==> src/rtl/rst_seq_pkg.sv <==
// rst_seq_pkg: shared FSM state encodings and release-mode constants for the reset sequencer.
package rst_seq_pkg;
  typedef enum logic [1:0] {ST_HOLD = 2'b00, ST_RELEASE = 2'b01, ST_RUN = 2'b10} state_e;
  localparam int MODE_SIMUL = 0;
  localparam int MODE_STAGGER = 1;
endpackage

==> src/rtl/rst_ch_pulse.sv <==
// rst_ch_pulse: one reset channel, held by the sequencer via force_i or pulsed for HOLD_CYCLES by a retriggerable soft request.
module rst_ch_pulse #(
  parameter int HOLD_CYCLES = 4
) (
  input  logic clk,
  input  logic rst,
  input  logic force_i,
  input  logic trig_i,
  output logic rst_o
);
  localparam int W = $clog2(HOLD_CYCLES + 1);
  logic [W-1:0] rem_q;
  logic rst_q;
  // rem_q counts edges still to hold after this one; reaching zero releases the channel
  always_ff @(posedge clk) begin
    if (rst || force_i) begin
      rst_q <= 1'b1;
      rem_q <= '0;
    end else if (trig_i) begin
      rst_q <= 1'b1;
      rem_q <= W'(HOLD_CYCLES - 1);
    end else begin
      rst_q <= rem_q != '0;
      rem_q <= rem_q - W'(rem_q != '0);
    end
  end
  assign rst_o = rst_q;
endmodule

==> src/rtl/rst_seq_gen.sv <==
// rst_seq_gen: power-on reset sequencer releasing NUM_CH channels simultaneously or staggered, then serving soft-reset pulses.
module rst_seq_gen
  import rst_seq_pkg::*;
#(
  parameter int NUM_CH      = 7,
  parameter int HOLD_CYCLES = 4,
  parameter int STAGGER     = 2,
  parameter int SEQ_MODE    = 1
) (
  input  logic              tb_clk,
  input  logic              tb_rst,
  input  logic [1:NUM_CH]   sw_rst_req,
  output logic [1:NUM_CH]   rst_out,
  output logic              seq_done,
  output logic [1:0]        seq_state
);
  localparam int LAST = STAGGER * (NUM_CH - 1);
  localparam int CMAX = HOLD_CYCLES > LAST ? HOLD_CYCLES : LAST;
  localparam int CW = $clog2(CMAX + 1);
  // a single channel has nothing to stagger, so it takes the simultaneous path
  localparam bit DIRECT = (SEQ_MODE == MODE_SIMUL) || (NUM_CH == 1);
  state_e state_q;
  logic [CW-1:0] cnt_q, cnt_d;
  logic done_q, hold_end;
  logic [1:NUM_CH] rel_d;
  assign cnt_d = cnt_q == CW'(CMAX) ? cnt_q : cnt_q + 1'b1;
  assign hold_end = state_q == ST_HOLD && cnt_q == CW'(HOLD_CYCLES);
  always_ff @(posedge tb_clk) begin
    if (tb_rst) begin
      state_q <= ST_HOLD;
      cnt_q <= '0;
      done_q <= 1'b0;
    end else begin
      case (state_q)
        ST_HOLD: begin
          if (hold_end) begin
            state_q <= DIRECT ? ST_RUN : ST_RELEASE;
            cnt_q <= '0;
            done_q <= DIRECT;
          end else cnt_q <= cnt_d;
        end
        ST_RELEASE: begin
          cnt_q <= cnt_d;
          if (cnt_d == CW'(LAST)) begin
            state_q <= ST_RUN;
            done_q <= 1'b1;
          end
        end
        ST_RUN: done_q <= 1'b1;
        default: begin
          state_q <= ST_HOLD;
          cnt_q <= '0;
          done_q <= 1'b0;
        end
      endcase
    end
  end
  // rel_d marks channels whose sequencer hold is lifted on this edge
  for (genvar i = 1; i <= NUM_CH; i++) begin : g_ch
    assign rel_d[i] = state_q == ST_RUN || (hold_end && (i == 1 || DIRECT)) ||
                      (state_q == ST_RELEASE && int'(cnt_d) >= STAGGER * (i - 1));
    rst_ch_pulse #(.HOLD_CYCLES(HOLD_CYCLES)) u_ch (
      .clk(tb_clk),
      .rst(tb_rst),
      .force_i(~rel_d[i]),
      .trig_i(state_q == ST_RUN && sw_rst_req[i]),
      .rst_o(rst_out[i])
    );
  end
  assign seq_done = done_q;
  assign seq_state = state_q;
endmodule

==> config.mk <==
export PLATFORM = ihp-sg13g2
export DESIGN_NAME = rst_seq_gen
export DESIGN_NICKNAME = d
export VERILOG_FILES = /design/src/rtl/rst_seq_pkg.sv /design/src/rtl/rst_ch_pulse.sv /design/src/rtl/rst_seq_gen.sv
export SDC_FILE = /design/constraint.sdc
export NUM_CORES = 1
export LEC_CHECK = 0
export ABC_AREA = 0
export BUFFER_PORTS_ARGS = -buffer_cell sg13g2_buf_2
export CAP_MARGIN = 20
export CORE_ASPECT_RATIO = 0.5
export CORE_MARGIN = 20
export CORE_UTILIZATION = 40
export CTS_BUF_LIST = sg13g2_buf_8 sg13g2_buf_16
export CTS_CLUSTER_DIAMETER = 80
export DETAILED_ROUTE_END_ITERATION = 10
export SYNTH_ARGS = -nofsm -noshare
export SYNTH_HDL_FRONTEND = slang
export SYNTH_SLANG_ARGS = --single-unit
==> constraint.sdc <==
create_clock -name tb_clk -period 0.8 [get_ports tb_clk]
set_input_delay 0 -clock tb_clk [delete_from_list [all_inputs] [get_ports tb_clk]]
set_output_delay 0 -clock tb_clk [all_outputs]
set_load 0.005 [all_outputs]
==> run_results.csv, run 1 <==
group,metric,value,unit
synth,ys_ff_latch,35,
timing,setup_viol,35,
cts,root_buffer,"buf_8",
global_route,antenna_found_initial,0,
global_route,grt_use_total,0.05169,
cts,clkTransAtPathRegs,0.03,ns
final_layout,final_cell_mix,"buf_1, buf_2, tiehi",
pwr,ir_drop,22320,uV
worst_setup_path,r2r_start,"cnt_q[2]",
timing,worst_pin_slew,0.2501,ns
global_route,grt-ovfl-total,0,
worst_setup_path,ff2ff_path_depth,5,
worst_hold_path,hold_start,"sw_rst_req[6]",
timing,drv_fanout,0,
floorplanning,initial_core_util,0.4361,
synth,synth.distinct_cells,31,
timing,finClkSkew,0.003805,ns
worst_setup_path,crit_fanout,5,
route,postRouteAntennaNets,0,
route,drc_errors,0,
timing,grt_setup_unrepaired,"true",
timing,finalWorstSetupSlack,-0.1969,ns
timing,tns,-4.261,ns
global_route,grt_pass1_wl,10.52,mm
placed_design,io_buffers,18,
timing,finalCritPeriodShare,1.246,
floorplanning,ios,19,
floorplanning,die_h,105.7,um
timing,slew-limit-headroom,0.9003,
floorplanning,core_area,7925,um^2
final_layout,drive_above_1_share,0.3061,
floorplanning,die_w,171.5,um
route,drt-total-wl,6.616,mm
global_route,grt_max_degree,9,
outcome,status,"finished with violations",
final_layout,num-fill-cells,416,
route,wl_metal4,200,um
timing,finalHoldViolCount,0,
route,first_iter_violations,112,
cts,cts.sinks,35,
synth,ys.warnings.count,1,
timing,max_freq,1003,MHz
synth,postSynthCellCount,221,
final_layout,regArea,1725,um^2
floorplanning,dieArea,18130,um^2
final_layout,multi_input_area,1628,um^2
worst_hold_path,min-delay-path-class,"in -> reg",
global_route,grt_pass1_vias,1833,
final_layout,nNetsFinal,347,
worst_hold_path,min_to,"g_ch[6].u_ch.rem_q[0]",
synth,ys_seq_area_frac,0.4961,
pwr,power.density,812.0,nW/um^2
worst_setup_path,cp.required,0.85,ns
route,wl_metal2,3.658,mm
cts,clk_latency,0.17,ns
worst_setup_path,r2r-end,"g_ch[5].u_ch.rem_q[1]",
floorplanning,taps,0,
worst_setup_path,rrSetupSlack,-0.20,ns
cts,cts_tree,"built",
timing,post-route-min-period,0.9969,ns
route,wl_per_cell,19.29,um
flow_run,drv_cap,0,
worst_setup_path,worstSetupStartpointType,"flip-flop",
route,avgViaCountPerCell,5.397,
placed_design,gp_congestion,0.4609,
placed_design,dp_hpwl,4.755,mm
worst_hold_path,hold_depth,3,
worst_setup_path,crit_arrival,1.05,ns
final_layout,final_common_cell,"buf_1",
final_layout,diodes,0,
cts,clockBufferDepth,2,
pwr,finalPower,0.003928,W
floorplanning,num_rows,16,
route,wl_metal3,2.731,mm
route,vias,1851,
worst_setup_path,end_kind,"flip-flop",
route,drt_first_pass_iters,4,
pwr,power.leakage,223.8,nW
outcome,violations,"negative setup slack",
timing,slew_viol_final,0,
cts,numCtsBuffers,9,
cts,htreeDepth,3,
synth,netlist_area,3456,um^2
synth,syn_area_per_cell,15.64,um^2
worst_setup_path,crit_type,"reg -> reg",
final_layout,syn2layout_area_growth,39.95,%
flip-flops by register name, summed over array words and instances, names as in the netlist:
name / cells
cnt_q: 4
g_ch.u_ch.rem_q: 21
g_ch.u_ch.rst_o: 7
seq_done: 1
seq_state: 2
cell families (layout without fill, tap and decap cells):
| kind of cell | count (synthesis) | after routing | share of synthesized area |
|---|---|---|---|
| xor+xnor | 2 | 2 | 0.008399 |
| other cells | 1 | 35 | 0.002100 |
| flops | 35 | 35 | 0.4961 |
| simple gates | 92 | 92 | 0.2457 |
| mux | 1 | 1 | 0.005250 |
| buf+inv | 33 | 121 | 0.08452 |
| compound gates | 57 | 57 | 0.1580 |
per-stage QoR:
| stage | worst slack [ns] | utilization | instance area, um^2 | std cells | hold WS (ns) |
|---|---|---|---|---|---|
| 2_1_floorplan | -0.04716 | - | 3714 | 255 | 0.1028 |
| 3_3_place_gp | -0.1447 | 0.5130 | 4066 | 307 | 0.1798 |
| 3_5_place_dp | -0.1966 | 0.5130 | 4066 | 307 | 0.1874 |
| 4_1_cts | -0.1305 | 0.5719 | 4532 | 333 | 0.001402 |
| 5_1_grt | -0.2331 | 0.6103 | 4837 | 343 | 0.001695 |
| 6_report | -0.1969 | 0.6103 | 4837 | 343 | 0.006872 |
critical path, stage by stage, from the launching register on:
cell and delay [ns]:
dfrbpq_2 0.21, nand3_1 0.16, xnor2_1 0.15, o21ai_1 0.17, buf_2 0.14, a21oi_2 0.03
power by group:
group / total (W) / internal [W] / switching [W]
Combinational: 0.000218 / 0.000103 / 0.000115
Sequential: 0.00235 / 0.00234 / 0.0000104
Clock: 0.00136 / 0.000851 / 0.000507
Total: 0.00393 / 0.00330 / 0.000632
timing repair:
action | 4_1_cts | 5_1_grt
hold buffers | 0 | 1
endpoints found under the hold margin | 0 | 1
gates resized for setup | 33 | 36
setup buffers | 13 | 13
setup endpoints to repair | 35 | 36
pin swaps | 20 | 14
worst max-delay path by stage:
| stage | from | cells after the start | endpoint | slack [ns] |
|---|---|---|---|---|
| 2_1_floorplan | seq_state[0] | 4 | g_ch[7].u_ch.rem_q[2] | -0.05 |
| 3_3_place_gp | seq_state[1] | 4 | g_ch[4].u_ch.rem_q[2] | -0.14 |
| 3_5_place_dp | seq_state[1] | 4 | g_ch[4].u_ch.rem_q[2] | -0.20 |
| 4_1_cts | seq_state[0] | 5 | g_ch[7].u_ch.rem_q[0] | -0.13 |
| 5_1_grt | cnt_q[2] | 5 | seq_done | -0.23 |
| 6_report | cnt_q[2] | 5 | g_ch[5].u_ch.rem_q[1] | -0.20 |
area by class of cell:
class                           count  area share
Clock inverter                      7    0.007877
Tie cell                           35     0.05251
Sequential cell                    35      0.3567
Multi-Input combinational cell    152      0.3365
Clock buffer                        9     0.04389
Inverter                           17     0.01988
Timing Repair Buffer               88      0.1827
synthesized netlist by cell type:
| library cell | count | share of area |
|---|---|---|
| nand3b_1 | 3 | 0.011 |
| and2_1 | 5 | 0.013 |
| buf_4 | 2 | 0.0084 |
| nor4_1 | 10 | 0.031 |
| inv_1 | 17 | 0.027 |
| a22oi_1 | 3 | 0.0094 |
| nand2_1 | 21 | 0.044 |
| nand2_2 | 1 | 0.0031 |
| or3_1 | 1 | 0.0037 |
| buf_8 | 4 | 0.027 |
| a21o_1 | 2 | 0.0073 |
| nand3_1 | 3 | 0.0079 |
| or2_1 | 1 | 0.0026 |
| nand2b_2 | 1 | 0.0042 |
| a21oi_1 | 29 | 0.076 |
| nand2b_1 | 11 | 0.029 |
| mux2_1 | 1 | 0.0052 |
| nor2b_1 | 5 | 0.013 |
| and4_1 | 1 | 0.0042 |
| nand4_1 | 2 | 0.0063 |
| a21oi_2 | 2 | 0.0084 |
| o21ai_1 | 20 | 0.052 |
| tiehi | 1 | 0.0021 |
| buf_2 | 2 | 0.0052 |
| nor3_1 | 5 | 0.013 |
| dfrbpq_1 | 35 | 0.50 |
| nor2_1 | 19 | 0.040 |
| buf_1 | 8 | 0.017 |
| xnor2_1 | 2 | 0.0084 |
| nor4_2 | 3 | 0.019 |
| a221oi_1 | 1 | 0.0042 |
routing by layer:
metal   part of all wire  GRT usage
Metal2              0.55     0.1342
Metal3              0.41    0.07853
Metal4             0.030   0.001293
Metal5            0.0039          0
(Power assumes the default switching activity.)
==> run 2, diff against run 1 <==
Settings changed: CELL_PAD_IN_SITES_DETAIL_PLACEMENT from default to 0, CELL_PAD_IN_SITES_GLOBAL_PLACEMENT from default to 1, PLACE_DENSITY_LB_ADDON from default to 0.1, SYNTH_HIERARCHICAL from default to 1.
==> run 2 against run 1 <==
- the run still ends with negative setup slack unresolved
- synthesized area is 6.8% higher
- sequential cell count stayed put
- critical endpoint is now g_ch[6].u_ch/rst_o
- global-route usage is 0.16 points lower
- core utilization is 1.1 points lower
- combinational power is 17% higher
- sequential power hardly changed
==> run_results.csv, run 2 <==
group,metric,value,unit
final_layout,final_common_cell,"buf_1",
synth,synth_ff_type,"dfrbpq_1",
pwr,ir_drop,9947,uV
final_layout,top_register,"g_ch.u_ch/rem_q",
final_layout,drive_above_1_share,0.4116,
global_route,grt_max_degree,9,
cts,root_buffer,"buf_8",
final_layout,fin_cells,345,
synth,postSynthCellCount,206,
synth,netlist_area,3690,um^2
placed_design,dp_hpwl,4.614,mm
worst_setup_path,ff2ff_path_depth,7,
timing,finClkSkew,0.004991,ns
synth,synth.distinct_cells,31,
worst_setup_path,worstSetupStartpointType,"flip-flop",
worst_hold_path,hold_start,"tb_rst",
timing,max_freq,985.9,MHz
synth,ys.warnings.count,10,
pwr,finalPower,0.003966,W
synth,synth_top_cells_by_count,"dfrbpq_1, nor3_2, a21oi_2, nor4_2, nand2_1",
final_layout,multi_input_area,1838,um^2
flow_run,drv_cap,0,
worst_hold_path,min_to,"cnt_q[1]",
route,wl_per_cell,19.13,um
route,wl_metal4,99,um
cts,cts.sinks,35,
route,postRouteAntennaNets,0,
route,drc_errors,0,
placed_design,preCtsSetupSlack,-0.1870,ns
timing,drv_fanout,0,
worst_setup_path,r2r_start,"cnt_q[1]",
timing,finalWorstSetupSlack,-0.2143,ns
floorplanning,dieArea,18980,um^2
outcome,status,"finished with violations",
final_layout,final_cell_mix,"buf_1, tiehi, buf_2",
route,drt_first_pass_iters,4,
timing,setup_viol,34,
outcome,violations,"negative setup slack",
worst_setup_path,crit_type,"reg -> reg",
synth,syn_area_per_cell,17.92,um^2
final_layout,syn2layout_area_growth,41.30,%
timing,slew_viol_final,0,
cts,htreeDepth,3,
route,avgViaCountPerCell,5.075,
synth,synth_top_area_cell,"dfrbpq_1",
worst_setup_path,crit_arrival,1.07,ns
floorplanning,die_h,107.9,um
pwr,power.density,760.5,nW/um^2
worst_setup_path,end_kind,"flip-flop",
final_layout,num-fill-cells,484,
timing,finalHoldViolCount,0,
worst_setup_path,crit_fanout,6,
timing,finalCritPeriodShare,1.268,
timing,slew-limit-headroom,0.9332,
worst_setup_path,r2r-end,"g_ch[6].u_ch/rst_o",
cts,hold_buffers,0,
floorplanning,ios,19,
final_layout,largest_reg_flops,21,
synth,ys_ff_latch,35,
synth,synth_top_area_frac,0.4646,
worst_setup_path,rrSetupSlack,-0.21,ns
worst_setup_path,cp.required,0.85,ns
synth,yosysMostFrequentCell,"dfrbpq_1",
timing,grt_setup_unrepaired,"true",
worst_hold_path,min-delay-path-class,"in -> reg",
placed_design,gp_congestion,0.4718,
route,wl_metal3,2.771,mm
global_route,grt_use_total,0.05012,
final_layout,regArea,1725,um^2
synth,ys_seq_area_frac,0.4646,
cts,clk_latency,0.17,ns
route,vias,1751,
cts,cts_tree,"built",
floorplanning,initial_core_util,0.4243,
global_route,grt_pass1_vias,1806,
floorplanning,die_w,175.8,um
route,first_iter_violations,70,
cts,clkTransAtPathRegs,0.03,ns
route,wl_metal2,3.730,mm
synth,yosys-top-cells-area,"dfrbpq_1, nor4_2, nor3_2",
cts,clockBufferDepth,2,
global_route,grt_pass1_wl,10.59,mm
cts,numCtsBuffers,9,
route,drt-total-wl,6.601,mm
floorplanning,core_area,8698,um^2
floorplanning,num_rows,17,
global_route,antenna_found_initial,0,
global_route,grt-ovfl-total,0,
floorplanning,taps,0,
final_layout,nNetsFinal,350,
timing,worst_pin_slew,0.1675,ns
final_layout,diodes,0,
placed_design,io_buffers,18,
timing,post-route-min-period,1.014,ns
worst_hold_path,hold_depth,2,
pwr,power.leakage,248.0,nW
placed_design,post-place-cells,303,
## run 2: changes by cell type in the layout (fill, tap and decap cells not counted), sizes merged, moves of 3 or more
| cell | delta |
|---|---|
| nand3b | -3 |
| and2 | +4 |
| nor4 | +3 |
| or2 | +10 |
| buf | +17 |
| nor2 | -5 |
| inv | -8 |
| nor3 | +12 |
| a21o | +7 |
| nand2 | -9 |
| o21ai | -10 |
| a21oi | -8 |
## run 2: through the flow
step / utilization / hold slack, ns / TNS (ns) / cell area [um^2]
3_3_place_gp: 0.5225 / 0.2228 / -3.836 / 4545
5_1_grt: 0.5995 / 0.05285 / -7.086 / 5215
2_1_floorplan: - / 0.05268 / -2.069 / 3950
6_report: 0.5995 / 0.05103 / -4.759 / 5215
4_1_cts: 0.5722 / 0.06088 / -3.978 / 4977
3_5_place_dp: 0.5225 / 0.2224 / -4.279 / 4545
## run 2: cell families (layout without fill, tap and decap cells)
kind of cell,after synthesis,count (layout),synth area share
XOR/XNOR,2,2,0.007866
buffers and inverters,17,129,0.04671
other,8,35,0.01573
AO/OA/AOI/OAI,44,44,0.1396
flip-flops,35,35,0.4646
AND/OR/NAND/NOR,100,100,0.3255
## run 2: metal layers
layer,share of wire,GRT usage,vias up
Metal1,-,-,982
Metal5,0,0,-
Metal3,0.42,0.07901,25
Metal2,0.57,0.1291,744
Metal4,0.015,0,0
## run 2: how the worst max path moves through the flow
stage / from / to / slack [ns]
floorplan: cnt_q[1] / g_ch[6].u_ch/rst_o / -0.14
global placement: seq_state[1] / g_ch[6].u_ch/rem_q[1] / -0.17
detailed placement: seq_state[1] / g_ch[6].u_ch/rem_q[1] / -0.19
CTS: cnt_q[2] / g_ch[6].u_ch/rem_q[2] / -0.16
global route: cnt_q[1] / g_ch[6].u_ch/rst_o / -0.29
finish: cnt_q[1] / g_ch[6].u_ch/rst_o / -0.21
## run 2: worst max-delay path, cell delays in order, from the launching register on
cell and delay [ns]:
dfrbpq_2 0.21, or2_1 0.12, o21ai_1 0.07, nor3_1 0.09
o21ai_1 0.12, buf_1 0.10, nor4_2 0.13, nand2_1 0.06
## run 2: what timing repair did
| action | in CTS | in global routing |
|---|---|---|
| setup buffers | 13 | 17 |
| pin swaps | 25 | 37 |
| cloned | 0 | 0 |
| endpoints found under the setup margin | 34 | 35 |
| gates resized for setup | 14 | 20 |
## run 2: layout make-up
cell class | count | share of cell area
tie cells | 35 | 0.04871
repair buffers | 104 | 0.2105
inverters | 10 | 0.01044
clock buffers | 9 | 0.04071
multi-input cells | 146 | 0.3525
clock inverters | 6 | 0.006263
flip-flops and latches | 35 | 0.3309
## run 2: power by group
part	internal (W)	switching, W
Sequential	0.00234	0.0000119
Combinational	0.000129	0.000126
Clock	0.000847	0.000509
==> run 3, diff against run 2 <==
Settings changed: SETUP_SLACK_MARGIN from default to 0.05.
==> run 3 against run 2 <==
- the run still ends with negative setup slack unresolved
- sequential cell count unchanged
- sequential share of layout area increased by 1.3 points
- clock-buffer cell count unchanged
- combinational power fell by 14%
- worst hold slack better by 0.047 ns
- critical path depth shrank 1
- non-clock buffer count shrank 15
- first-iteration DRC count is 36% higher
- critical endpoint is now g_ch[6].u_ch/rem_q[2]
- largest power group unchanged
==> run_results.csv, run 3 (synthesis gave the netlist of run 2 again) <==
group,metric,value,unit
floorplanning,core_area,8698,um^2
global_route,grt_max_degree,9,
global_route,antenna_found_initial,0,
floorplanning,die_w,175.8,um
final_layout,postLayoutCellArea,5020,um^2
outcome,violations,"negative setup slack",
pwr,comb_power_share,0.055,
pwr,p_clk_frac,0.347,
floorplanning,initial_core_util,0.4243,
global_route,grt_use_total,0.04852,
worst_setup_path,crit_type,"reg -> reg",
pwr,p_seq_frac,0.598,
flow_run,drv_cap,0,
cts,clk_latency,0.17,ns
final_layout,final_common_cell,"buf_1",
worst_setup_path,cp.required,0.84,ns
route,wl_per_cell,19.19,um
placed_design,place_area,4453,um^2
cts,numCtsBuffers,9,
route,drt-total-wl,6.353,mm
final_layout,diodes,0,
worst_setup_path,worstSetupStartpointType,"flip-flop",
pwr,ir_drop,17240,uV
final_layout,fin_cells,331,
route,drc_errors,0,
worst_hold_path,min-delay-path-class,"in -> reg",
final_layout,post-route-util,0.5772,
timing,setup_viol,34,
final_layout,num-fill-cells,490,
final_layout,syn2layout_area_growth,36.04,%
route,postRouteAntennaNets,0,
timing,drv_fanout,0,
global_route,grt_pass1_wl,10.44,mm
pwr,p_int,0.003296,W
cts,clkTransAtPathRegs,0.03,ns
floorplanning,dieArea,18980,um^2
timing,max_freq,987.9,MHz
timing,slew-limit-headroom,0.9206,
floorplanning,taps,0,
final_layout,drive_above_1_share,0.4048,
final_layout,final_cell_mix,"buf_1, tiehi, buf_2",
pwr,p_switching,0.0006425,W
floorplanning,die_h,107.9,um
timing,whs,0.09786,ns
cts,clockBufferDepth,2,
worst_setup_path,crit_arrival,1.05,ns
outcome,status,"finished with violations",
timing,post-route-min-period,1.012,ns
pwr,swShare,0.1631,
cts,htreeDepth,3,
placed_design,io_buffers,18,
route,avgViaCountPerCell,5.202,
floorplanning,ios,19,
timing,worst_pin_slew,0.1992,ns
worst_setup_path,end_kind,"flip-flop",
floorplanning,num_rows,17,
final_layout,nNetsFinal,335,
placed_design,gp_congestion,0.4712,
pwr,power.density,784.6,nW/um^2
timing,finalWorstSetupSlack,-0.2122,ns
final_layout,top_register,"g_ch.u_ch/rem_q",
route,drt_first_pass_iters,4,
timing,finalHoldViolCount,0,
timing,finClkSkew,0.002388,ns
global_route,grt_pass1_vias,1812,
timing,slew_viol_final,0,
route,first_iter_violations,95,
timing,grt_setup_unrepaired,"true",
worst_setup_path,crit_fanout,5,
cts,root_buffer,"buf_8",
cts,cts.sinks,35,
placed_design,post-place-cells,300,
final_layout,largest_reg_flops,21,
placed_design,preCtsSetupSlack,-0.2025,ns
pwr,power.leakage,256.1,nW
placed_design,dp_hpwl,4.573,mm
cts,cts_tree,"built",
global_route,grt-ovfl-total,0,
timing,finalCritPeriodShare,1.265,
route,vias,1722,
[run 3: changes by cell type in the layout (fill, tap and decap cells not counted), sizes merged]
cell  before  now
buf      113   98
inv       16   17
[run 3: final cells by class]
cell class	count	area, um^2	area share
inverters	10	54.43	0.01084
flip-flops and latches	35	1725	0.3437
multi-input cells	146	1813	0.3610
clock buffers	9	212.3	0.04228
tie cells	35	254.0	0.05060
repair buffers	89	923.5	0.1840
clock inverters	7	38.10	0.007589
[run 3: worst max-delay path, stage by stage (launching register included)]
cell and delay (ns):
dfrbpq_2 0.20, buf_2 0.11, o21ai_1 0.08, nor3_1 0.12, o21ai_1 0.15, buf_1 0.11
nor4_2 0.12
[run 3: power groups by stage]
stage	sequential (W)	combinational [W]	clock, W
floorplan	0.00237	0.000106	0
global placement	0.00237	0.000175	0
detailed placement	0.00237	0.000176	0
CTS	0.00235	0.000194	0.00140
global route	0.00235	0.000239	0.00147
finish	0.00235	0.000218	0.00137
[run 3: what timing repair did]
action                                  CTS  global route
gates resized for setup                  19            15
pin swaps                                30            18
hold buffers                              0             0
gates cloned                              0             0
setup buffers                            11             5
endpoints found under the setup margin   35            35
[run 3: worst paths after layout]
check | from | slack (ns) | end | depth (start not counted)
worst max-delay path | cnt_q[2] | -0.21 | g_ch[6].u_ch/rem_q[2] | 6
worst min-delay path | sw_rst_req[3] | 0.1 | g_ch[3].u_ch/rem_q[0] | 4
worst min register to register | g_ch[5].u_ch/rem_q[2] | 0.35 | g_ch[5].u_ch/rem_q[2] | 2
worst max register to register | cnt_q[2] | -0.21 | g_ch[6].u_ch/rem_q[2] | 6
[run 3: through the flow]
stage / TNS, ns / total power (W)
floorplan: -2.069 / 0.002475
global placement: -3.811 / 0.002549
detailed placement: -4.040 / 0.002549
CTS: -3.878 / 0.003949
global route: -6.915 / 0.004062
finish: -4.357 / 0.003939
[run 3: metal layers]
metal,global-route usage,routed length [um],vias to the layer above
Metal5,0,14,-
Metal4,0,78,2
Metal1,-,-,948
Metal2,0.1199,3412,750
Metal3,0.08011,2848,22
